## src/rtl/booth_pkg.sv

```systemverilog
// Shared definitions for the radix-4 Booth multiplier controller: state
// encodings, ALU function-select constants and datapath status field positions.
package booth_pkg;

  localparam logic [2:0] IDLE  = 3'd0;
  localparam logic [2:0] LOAD  = 3'd1;
  localparam logic [2:0] EVAL  = 3'd2;
  localparam logic [2:0] ADD   = 3'd3;
  localparam logic [2:0] SHIFT = 3'd4;
  localparam logic [2:0] DONE  = 3'd5;

  // funsel bits: [2] select A, [1] select 2A, [0] negate
  localparam logic [2:0] FS_ZERO = 3'b000;
  localparam logic [2:0] FS_PA   = 3'b100;
  localparam logic [2:0] FS_P2A  = 3'b010;
  localparam logic [2:0] FS_M2A  = 3'b011;
  localparam logic [2:0] FS_MA   = 3'b101;

  localparam int ST_X_LSB   = 0;
  localparam int ST_X_MSB   = 2;
  localparam int ST_CNT_LSB = 3;

  typedef struct packed {
    logic dpinit;
    logic ald;
    logic pld;
    logic xld;
    logic cntld;
    logic control;
    logic busy;
    logic done;
  } ctrl_t;

  function automatic logic is_zero_digit(input logic [2:0] x);
    return (x == 3'b000) || (x == 3'b111);
  endfunction

endpackage

```

## src/rtl/booth_recode.sv

```systemverilog
// Radix-4 Booth recoder: maps the triplet {b(i+1), b(i), b(i-1)} onto the
// ALU function select.
module booth_recode
  import booth_pkg::*;
(
  input  logic [2:0] x,
  output logic [2:0] funsel
);

  always_comb begin
    funsel = FS_ZERO;
    case (x)
      3'b001, 3'b010: funsel = FS_PA;
      3'b011:         funsel = FS_P2A;
      3'b100:         funsel = FS_M2A;
      3'b101, 3'b110: funsel = FS_MA;
      default:        funsel = FS_ZERO;
    endcase
  end

endmodule

```

## src/rtl/booth_ctrl.sv

```systemverilog
// Control FSM for the radix-4 Booth multiplier datapath (signed 8x8 -> 16).
// Define BOOTH_SKIP_ZERO_EN to bypass the ADD cycle for zero Booth digits.
module booth_ctrl
  import booth_pkg::*;
#(
  parameter int ITERS = 4,
  parameter int CNT_W = 3
) (
  input  logic             clk,
  input  logic             reset,
  input  logic             start,
  input  logic [CNT_W+2:0] status,
  output logic             dpinit,
  output logic             ald,
  output logic             pld,
  output logic             xld,
  output logic             cntld,
  output logic             control,
  output logic [2:0]       funsel,
  output logic             busy,
  output logic             done
);

  localparam logic [CNT_W-1:0] ITERS_C = CNT_W'(ITERS);

  logic [2:0]       state;
  logic [2:0]       state_nx;
  logic [CNT_W-1:0] cnt;
  logic [2:0]       x;
  logic [2:0]       recode_fs;
  ctrl_t            ctrl;

  assign cnt = status[CNT_W+ST_CNT_LSB-1:ST_CNT_LSB];
  assign x   = status[ST_X_MSB:ST_X_LSB];

  booth_recode u_recode (
    .x      (x),
    .funsel (recode_fs)
  );

  always_ff @(posedge clk) begin
    if (reset) state <= IDLE;
    else       state <= state_nx;
  end

  always_comb begin
    state_nx = state;
    case (state)
      IDLE:  if (start) state_nx = LOAD;
      LOAD:  state_nx = EVAL;
      EVAL: begin
        // cnt beyond ITERS is illegal; finishing keeps the FSM from hanging
        if (cnt >= ITERS_C) state_nx = DONE;
`ifdef BOOTH_SKIP_ZERO_EN
        else if (is_zero_digit(x)) state_nx = SHIFT;
`endif
        else state_nx = ADD;
      end
      ADD:   state_nx = SHIFT;
      SHIFT: state_nx = EVAL;
      DONE:  state_nx = IDLE;
      default: state_nx = IDLE;
    endcase
  end

  always_comb begin
    ctrl = '0;
    case (state)
      LOAD: begin
        ctrl.dpinit = 1'b1;
        ctrl.ald    = 1'b1;
        ctrl.busy   = 1'b1;
      end
      EVAL: ctrl.busy = 1'b1;
      ADD: begin
        ctrl.pld  = 1'b1;
        ctrl.busy = 1'b1;
      end
      SHIFT: begin
        ctrl.pld     = 1'b1;
        ctrl.control = 1'b1;
        ctrl.xld     = 1'b1;
        ctrl.cntld   = 1'b1;
        ctrl.busy    = 1'b1;
      end
      DONE: ctrl.done = 1'b1;
      default: ctrl = '0;
    endcase
  end

  assign dpinit  = ctrl.dpinit;
  assign ald     = ctrl.ald;
  assign pld     = ctrl.pld;
  assign xld     = ctrl.xld;
  assign cntld   = ctrl.cntld;
  assign control = ctrl.control;
  assign busy    = ctrl.busy;
  assign done    = ctrl.done;
  // funsel is the only output that follows status combinationally
  assign funsel  = (state == ADD) ? recode_fs : FS_ZERO;

endmodule

```

## config.mk

```make
export PLATFORM = ihp-sg13g2
export DESIGN_NAME = booth_ctrl
export DESIGN_NICKNAME = d
export VERILOG_FILES = /design/src/rtl/booth_pkg.sv /design/src/rtl/booth_recode.sv /design/src/rtl/booth_ctrl.sv
export SDC_FILE = /design/constraint.sdc
export NUM_CORES = 1
export LEC_CHECK = 0
export BUFFER_PORTS_ARGS = -buffer_cell sg13g2_buf_2
export CAP_MARGIN = 20
export CORE_AREA = 20 20 83 86
export CTS_CLUSTER_SIZE = 8
export DETAILED_ROUTE_END_ITERATION = 12
export DIE_AREA = 0 0 103 106
export HOLD_SLACK_MARGIN = 0.1
export PLACE_DENSITY = 0.3
export SLEW_MARGIN = 30
export SYNTH_ARGS = -nofsm -noshare
export SYNTH_HDL_FRONTEND = slang
export SYNTH_SLANG_ARGS = --single-unit
```

## constraint.sdc

```tcl
create_clock -name clk -period 1.4 [get_ports clk]
set_clock_uncertainty 0.05 [all_clocks]
set_input_delay 0.21 -clock clk [delete_from_list [all_inputs] [get_ports clk]]
set_output_delay 0.21 -clock clk [all_outputs]
set_load 0.01 [all_outputs]
```

After elaboration in Yosys (flattened, before gate mapping). Index checks and enable logic that the tools add are counted. W data, S select, Z words.

Order comparisons: 1. Equality and inequality tests: 12. Multiplexer cells: 10. Reduce and logical (&&, ||, !) cells: 6.

Operators with widths (count): $pmux W3 S4 (2); $eq A3 B3 Y1 const B (5); $eq A3 B2 Y1 const B (4); $mux W3 (4); $reduce_or A2 Y1 (4); $eq A3 B1 Y1 const B (2); $reduce_or A4 Y1 (1); $ge A3 B3 Y1 const B (1); $logic_not A3 Y1 (1); $mux W1 (3); $mux W2 (1); $ne A2 B2 Y1 const B (1).

Register bits: 3. Input bits: 9. Word-level logic and storage cells: 30.

Longest topological paths before layout. Gate-level depths: netlist (run 1).

Depth after elaboration: 4. Gate-level depth with buffers: 4.

Hierarchy. From an unflattened synthesis (run 1), not the netlist that was laid out.

Cell total of the unflattened synthesis: 35. Area total of the unflattened synthesis: 437.2 sq um.

Modules (own cells, without submodules): booth_ctrl (instances 1, cells an instance 29, area an instance 377.4 sq um, seq. area each 147.0 sq um); booth_recode (instances 1, cells an instance 6, area an instance 59.9 sq um, seq. area each 0.0 sq um).

Least setup slack after synthesis (run 1). OpenSTA, ideal clock, no wires.

Path type: reg-to-output. From: register state[0]. To: output port dpinit. Arrival time: 618 ps. Data required time: 1140 ps. Slack: 522 ps. Stages on the path, launching flop included: 5. Path buffers: 2. Cell sequence: dfrbpq_1 buf_16 inv_4 nor3_1 buf_1.

Word-level cells in the longest chain between the ends: 2.

Ends and longest elaborated chain: start, declared (RTL line booth_ctrl.sv:26) `logic [2:0] state;`; start signal, assigned (RTL line booth_ctrl.sv:43) `else state <= state_nx;`; $eq A3 B1 Y1 (RTL line booth_ctrl.sv:68) `case (state)`; $mux W2 (RTL line booth_ctrl.sv:68); end, declared (RTL line booth_ctrl.sv:13) `output logic dpinit,`.

Every way passes these cells.

Worst setup path in the final report (run 1).
From: register state[2]. To: output port funsel[1].

Word-level cells in the longest chain between the ends: 2.

Ends and longest elaborated chain: $eq A3 B2 Y1 (RTL line booth_ctrl.sv:100) `assign funsel = (state == ADD) ? recode_fs : FS_ZERO;`; $mux W3 (RTL line booth_ctrl.sv:100); end, declared (RTL line booth_ctrl.sv:19) `output logic [2:0] funsel,`.

Every way passes these cells.

==> impl_metrics.ini, run 1 <==
[sta]
max_slew_margin = 0.922
period_minus_slack_ns = 1.08
finalSetupViolations = 0
finalCritPeriodShare = 0.775
fmax_mhz = 922
tightest_slew_ns = 0.196
rsz0062_at_grt = false
hold_violations = 0
report.final.slew_viol_count = 0
drv_fanout = 0
fin_tns_setup_ns = 0
layout_setup_ws_ns = 0.316

[synthesis]
ys_dominant_reg_cell = dfrbpq_1
ys_seq_area_frac = 0.289
synth_common_cells = nor2_1 (9), buf_1 (3), dfrbpq_1 (3)
ys_ff_latch = 3
syn-instance-count = 36
synth_top_area_frac = 0.289
synth.avg_cell_area_um2 = 14.1
synth.distinct_cells = 19
synth_area_um2 = 508
ys_warn_count = 1
yosysMostFrequentCell = nor2_1
netlist_top_cells_area = dfrbpq_1 (29%), nor2_1 (13%), buf_16 (8.9%), nor4_2 (8.6%), xnor2_1 (5.7%)
yosysTopAreaCell = dfrbpq_1

[clock_network]
tritoncts = built
holdBufCountCts = 0
cts_setup_buffers = 0
root_buffer = buf_2
cts_max_path_buffers = 2
clk_pin_slew_worst_paths_ns = 0.03
insertion_delay_ns = 0.14
htreeDepth = 1
cts_made_buffers = 3
cts.sink_count = 3
cts_resized = 0

[power_and_ir_drop]
p_leak_nw = 196
ir_worst_vdd_uv = 721
pwr_density_cell_mw_per_mm2 = 391
power.total_mw = 0.254

[worst_setup_path]
path_cells = nand3b_1 -> nor2_1 -> buf_2
path_max_fanout = 8
cp.arrival_ns = 0.82
startpoint_type = register
r2r-end = state[1]$_SDFFE_PP0P_
crit_slowest_cell = dfrbpq_1
crit_required_ns = 1.14
crit_cells = 3
cp_top_family = simple AND/OR/NAND/NOR gates
r2r_cells = 3
startpoint = state[2]$_SDFFE_PP0P_
path_class = reg2out
crit_buf_inv = 1
crit_path_end_kind = output pin
r2r-start = state[0]$_SDFFE_PP0P_
slowest_delay_ns = 0.27
rrSetupSlack_ns = 0.63
endpoint = funsel[1]

[grt]
grt_pass1_vias = 317
metal2_usage = 0.0359
grt_max_degree = 9
grt_remaining_overflow = 0
grt_usage = 0.0174
busiest_layer = Metal2
antenna_found_initial = 0
grt_pass1_wl_um = 1900
grtUsagemetal4 = 0
grt_util_metal3 = 0.0339

[cells_and_area]
multiInputGateArea_um2 = 270
top_regs = state (3)
register_area_um2 = 147
area_growth_pct = 27.9
fillerInstances = 287
diodes = 0
largest_reg_flops = 3
design_area_um2 = 650
drive_above_1_share = 0.429
fin_nets = 66
regMostFlops = state
stdcell_count = 56

[route]
drc = 0
drtAntennaViolNets = 0
wl_um = 1230
wl_per_cell_um = 22.0
vias_per_cell = 4.88
num_vias = 273
drtIter0Drc = 13
firstDrtPassIters = 4

[place]
placed_area_um2 = 617
gp_congestion = 0.541
io_buffers = 17
placedCellCount = 52
hpwl_um = 1050
dp_slack_ns = 0.459

[job]
cap_viol_max_count = 0

[floorplan]
die_y_um = 106
n_tap_cell = 0
die_x_um = 103
core_area_mm2 = 0.00377
die_area_mm2 = 0.0109
boundaryPins = 20
start_util = 0.135
num_rows = 16

[status]
outcome = completed

[worst_hold_path]
hold_class = in2reg
min-delay-start = reset
cell families (layout without fill, tap and decap cells):
kind of cell,Yosys count,after routing,share of synthesized area
compound gates,2,2,0.0392
xor+xnor,2,2,0.0571
buf+inv,6,24,0.164
flops,3,3,0.289
other cells,1,3,0.0143
simple gates,22,22,0.436
area by class of cell:
| cell class | count | share of cell area |
|---|---|---|
| multi-input combinational | 26 | 0.416 |
| timing repair buffer | 18 | 0.249 |
| sequential | 3 | 0.226 |
| clock buffer | 3 | 0.0419 |
| tie | 3 | 0.0335 |
| inverter | 2 | 0.0251 |
| clock inverter | 1 | 0.00838 |
layout by cell type, fill, tap and decap left out, drive strengths merged:
| cell | netlist | routed |
|---|---|---|
| nand2 | 2 | 2 |
| nand3b | 1 | 1 |
| dfrbpq | 3 | 3 |
| xnor2 | 2 | 2 |
| nand2b | 2 | 2 |
| nor3 | 2 | 2 |
| inv | 2 | 3 |
| nor4 | 4 | 4 |
| or3 | 1 | 1 |
| buf | 4 | 21 |
| a22oi | 1 | 1 |
| nor2b | 1 | 1 |
| tiehi | 1 | 3 |
| o21ai | 1 | 1 |
| nor2 | 9 | 9 |
power by group:
group	total [mW]	internal, mW	switching, mW
clock network	0.0712	0.0439	0.0272
registers	0.132	0.124	0.00828
logic	0.0505	0.0263	0.0243
through the flow:
stage	hold WS [ns]	utilization
detailed placement	0.314	0.163
floorplan	0.220	-
CTS	0.188	0.172
global placement	0.317	0.163
global route	0.185	0.172
finish	0.192	0.172
worst min path at each step:
stage | to | slack [ns] | cells after the start
global placement | state[2]$_SDFFE_PP0P_ | 0.32 | 2
CTS | state[2]$_SDFFE_PP0P_ | 0.19 | 2
detailed placement | state[2]$_SDFFE_PP0P_ | 0.31 | 2
global route | state[2]$_SDFFE_PP0P_ | 0.19 | 2
floorplan | state[0]$_SDFFE_PP0P_ | 0.22 | 1
finish | state[2]$_SDFFE_PP0P_ | 0.19 | 2
per-layer routing:
layer   wire length (µm)  share of wire  up-vias
Metal5                 0              0        -
Metal4                13          0.011        0
Metal2               525           0.43      112
Metal3               695           0.56        6
Metal1                 -              -      155
Power figures use the tool's default switching activity.
==> run 2, diff against run 1 <==
==> constraint.sdc (replaced) <==
create_clock -name clk -period 1.1 [get_ports clk]
set_clock_uncertainty 0.05 [all_clocks]
set_input_delay 0.165 -clock clk [delete_from_list [all_inputs] [get_ports clk]]
set_output_delay 0.165 -clock clk [all_outputs]
set_load 0.01 [all_outputs]
==> impl_metrics.ini, run 2 (synthesized netlist as in run 1, its figures left out) <==
[status]
outcome = completed

[cells_and_area]
mostFrequentLayoutCell = buf_2
design_area_um2 = 666
fin_nets = 67
final_cell_mix = buf_2 (20), nor2_1 (9), tiehi (3)
regMostFlops = state
drive_above_1_share = 0.456
diodes = 0
largest_reg_flops = 3
area_growth_pct = 31.1
top_regs = state (3)

[grt]
grt_pass1_wl_um = 1750
grt_pass1_vias = 305
grt_max_degree = 9
grt_remaining_overflow = 0
antenna_found_initial = 0
grt_usage = 0.0166

[worst_setup_path]
crit_path_end_kind = output pin
cp.arrival_ns = 0.79
path_max_fanout = 8
r2r-end = state[1]$_SDFFE_PP0P_
rrSetupSlack_ns = 0.32
path_class = reg2out
r2r-start = state[0]$_SDFFE_PP0P_
crit_required_ns = 0.88
r2r_cells = 3
startpoint_type = register

[route]
wl_metal2_um = 497
metal3_length_um = 723
wl_per_cell_um = 21.5
route.metal4.wl_um = 7
drtAntennaViolNets = 0
drc = 0
topRoutingLayerUsed = Metal4
drtIter0Drc = 19
wl_um = 1230
num_vias = 274
vias_per_cell = 4.81
firstDrtPassIters = 4

[sta]
layout_setup_ws_ns = 0.0986
finalSetupViolations = 0
tightest_slew_ns = 0.149
fin_tns_setup_ns = 0
fmax_mhz = 999
drv_fanout = 0
report.final.slew_viol_count = 0
hold_violations = 0
rsz0062_at_grt = false
max_slew_margin = 0.940
finalCritPeriodShare = 0.910
period_minus_slack_ns = 1.00
holdWs_ns = 0.156

[floorplan]
die_area_mm2 = 0.0109
die_y_um = 106
die_x_um = 103
num_rows = 16
boundaryPins = 20
start_util = 0.135
core_area_mm2 = 0.00377
n_tap_cell = 0

[place]
gp_congestion = 0.544
placed_area_um2 = 617
hpwl_um = 1030
io_buffers = 17
dp_slack_ns = 0.212

[clock_network]
root_buffer = buf_2
htreeDepth = 1
insertion_delay_ns = 0.14
cts_max_path_buffers = 2
holdBufCountCts = 0
clk_pin_slew_worst_paths_ns = 0.03
cts.sink_count = 3
tritoncts = built
cts_made_buffers = 3

[worst_hold_path]
min-delay-start = reset
hold_end = state[2]$_SDFFE_PP0P_
hold-path-cell-count = 2
hold_class = in2reg

[power_and_ir_drop]
pwr_density_cell_mw_per_mm2 = 488
seqPwrFrac = 0.520
p_leak_nw = 193
swShare = 0.233
p_switching_mw = 0.0758
p_int_mw = 0.249
ir_worst_vdd_uv = 537
p_clk_frac = 0.277
combPwrFrac = 0.203

[job]
cap_viol_max_count = 0
run 2: final cells by class:
cell class / instances / area [µm²]
Clock buffer: 3 / 27.2
Clock inverter: 1 / 5.44
Fill cell: 293 / 3110
Inverter: 2 / 16.3
Multi-Input combinational cell: 26 / 270
Sequential cell: 3 / 149
Tie cell: 3 / 21.8
Timing Repair Buffer: 19 / 176
run 2: metrics by stage:
step | total power [mW] | utilization | std cells
floorplan | 0.217 | - | 38
global placement | 0.237 | 0.163 | 52
detailed placement | 0.236 | 0.163 | 52
CTS | 0.328 | 0.172 | 56
global route | 0.345 | 0.176 | 57
finish | 0.325 | 0.176 | 57
run 2: worst max-delay path: stages (launching register included):
cell      delay (ns)
dfrbpq_1        0.26
nand3b_1        0.12
buf_4           0.11
nor2_1          0.07
buf_2           0.10
run 2: power by group through the flow:
stage / logic, mW / clock network [mW] / registers, mW
finish: 0.0659 / 0.0898 / 0.169
global route: 0.0737 / 0.100 / 0.171
CTS: 0.0665 / 0.0928 / 0.169
detailed placement: 0.0660 / 0 / 0.170
global placement: 0.0664 / 0 / 0.171
floorplan: 0.0507 / 0 / 0.166
run 2: repair_timing:
item / 4_1_cts / 5_1_grt
endpoints found under the setup margin: 0 / 4
setup buffers: 0 / 1
gates resized for setup: 0 / 1
run 2: how the worst max path moves through the flow:
stage	startpoint	end	depth (start not counted)
2_1_floorplan	state[0]$_SDFFE_PP0P_	dpinit	4
4_1_cts	state[2]$_SDFFE_PP0P_	pld	3
3_5_place_dp	state[2]$_SDFFE_PP0P_	pld	3
6_report	state[1]$_SDFFE_PP0P_	funsel[1]	4
5_1_grt	state[1]$_SDFFE_PP0P_	cntld	3
3_3_place_gp	state[2]$_SDFFE_PP0P_	funsel[1]	3
run 2: layer usage:
metal | up-vias | global-route usage
Metal1 | 157 | -
Metal2 | 115 | 0.0331
Metal3 | 2 | 0.0329
Metal4 | 0 | 0
Metal5 | - | 0
==> run 3, diff against run 2 <==
--- a/config.mk
+++ b/config.mk
@@ -16,4 +16,5 @@
 export SLEW_MARGIN = 30
 export SYNTH_ARGS = -nofsm -noshare
 export SYNTH_HDL_FRONTEND = slang
+export SYNTH_HIERARCHICAL = 1
 export SYNTH_SLANG_ARGS = --single-unit
==> impl_metrics.ini, run 3 <==
[synthesis]
yosysTopAreaCell = dfrbpq_1
synth_area_um2 = 437
yosysMostFrequentCell = and2_1
synth.distinct_cells = 17
synth.avg_cell_area_um2 = 12.5
synth_common_cells = and2_1 (5), nor2_1 (4)
syn-instance-count = 35
ys_seq_area_frac = 0.336
ys_warn_count = 4
synth_top_area_frac = 0.336
ys_dominant_reg_cell = dfrbpq_1
ys_ff_latch = 3
netlist_top_cells_area = dfrbpq_1 (34%), and2_1 (10%), nor2_1 (6.6%), nand2b_1 (6.2%), buf_1 (5.0%)

[worst_setup_path]
r2r_cells = 4
crit_path_end_kind = output pin
startpoint_type = register
crit_required_ns = 0.88
startpoint = state[0]$_SDFFE_PP0P_
r2r-start = state[2]$_SDFFE_PP0P_
path_class = reg2out
cp.arrival_ns = 0.80
path_max_fanout = 5

[place]
hpwl_um = 1010
io_buffers = 17
gp_congestion = 0.488

[sta]
finalCritPeriodShare = 0.922
max_slew_margin = 0.957
fin_tns_setup_ns = 0
period_minus_slack_ns = 1.01
rsz0062_at_grt = false
fmax_mhz = 986
report.final.slew_viol_count = 0
drv_fanout = 0
tightest_slew_ns = 0.107
finalSetupViolations = 0
hold_violations = 0

[grt]
grt_usage = 0.0156
grt_pass1_vias = 281
grt_pass1_wl_um = 1720
grt_max_degree = 7
antenna_found_initial = 0
grt_remaining_overflow = 0

[route]
drtIter0Drc = 22
vias_per_cell = 4.46
firstDrtPassIters = 2
route.metal4.wl_um = 0
wl_um = 1180
wl_metal2_um = 616
wl_per_cell_um = 20.7
metal3_length_um = 565
drtAntennaViolNets = 0
drc = 0
num_vias = 254

[power_and_ir_drop]
power.total_mw = 0.315
ir_worst_vdd_uv = 1700
pwr_density_cell_mw_per_mm2 = 497
p_leak_nw = 194

[cells_and_area]
multiInputGateArea_um2 = 245
mostFrequentLayoutCell = buf_2
finish.utilization = 0.168
largest_reg_flops = 3
drive_above_1_share = 0.404
final_cell_mix = buf_2 (20), and2_1 (5), inv_1 (4), nor2_1 (4)
register_area_um2 = 149
fin_nets = 67
diodes = 0
area_growth_pct = 44.8
top_regs = state (3)
fillerInstances = 301
regMostFlops = state

[floorplan]
start_util = 0.116
boundaryPins = 20
num_rows = 16
die_x_um = 103
n_tap_cell = 0
core_area_mm2 = 0.00377
die_area_mm2 = 0.0109
die_y_um = 106

[clock_network]
htreeDepth = 1
insertion_delay_ns = 0.13
holdBufCountCts = 0
tritoncts = built
cts_max_path_buffers = 2
root_buffer = buf_2
cts_made_buffers = 3
clk_pin_slew_worst_paths_ns = 0.03
cts.sink_count = 3

[job]
cap_viol_max_count = 0

[status]
outcome = completed

[worst_hold_path]
min-delay-start = reset
hold-path-cell-count = 2
hold_class = in2reg
[run 3: changes by cell type in the layout (fill, tap and decap cells not counted), moves of 2 or more]
cell and delta:
nand2b_1 +2, nor2_1 -5, nor3_1 -2, and2_1 +5, a21oi_1 +2, nand2_1 -2
nor4_2 -2, inv_1 +2
[run 3: layout make-up]
class | instances | area share
timing repair buffer | 19 | 0.266
clock inverter | 1 | 0.00860
tie | 3 | 0.0344
clock buffer | 3 | 0.0430
multi-input combinational | 25 | 0.387
sequential | 3 | 0.235
inverter | 3 | 0.0258
[run 3: path summary, 6_finish.rpt]
check | end | slack, ns
setup / recovery | funsel[1] | 0.09
hold / removal | state[1]$_SDFFE_PP0P_ | 0.11
setup reg to reg | state[1]$_SDFFE_PP0P_ | 0.32
hold reg to reg | state[2]$_SDFFE_PP0P_ | 0.26
[run 3: logic make-up (layout without fill, tap and decap cells)]
family,Yosys count,count (layout),share of synthesized area
xor+xnor,2,2,0.0664
other cells,1,3,0.0166
buf+inv,6,26,0.0871
compound gates,4,4,0.0871
simple gates,19,19,0.407
flops,3,3,0.336
[run 3: report_power, final]
part	switching, mW	internal, mW
clock	0.0339	0.0558
combinational	0.0287	0.0329
sequential	0.00621	0.157
[run 3: routing by layer]
metal,share of wire,vias up,global-route usage
Metal5,0,-,0
Metal3,0.48,0,0.0290
Metal1,-,151,-
Metal4,0,0,0
Metal2,0.52,103,0.0340
[run 3: critical path, stage by stage, from the launching register on]
cell	delay, ns
dfrbpq_1	0.22
nor2b_2	0.15
and2_2	0.13
and2_1	0.09
buf_2	0.08
[run 3: timing repair]
item	4_1_cts	5_1_grt
setup endpoints to repair	0	4
resized for setup	0	1
setup buffers	0	1
[run 3: stage by stage]
stage          instance area [µm²]  worst slack (ns)  hold WS (ns)  cells
3_3_place_gp                   591             0.194         0.255     52
2_1_floorplan                  452             0.270         0.168     37
5_1_grt                        633            0.0165         0.112     57
4_1_cts                        624            0.0403         0.105     56
6_report                       633            0.0856         0.113     57
3_5_place_dp                   591             0.202         0.250     52
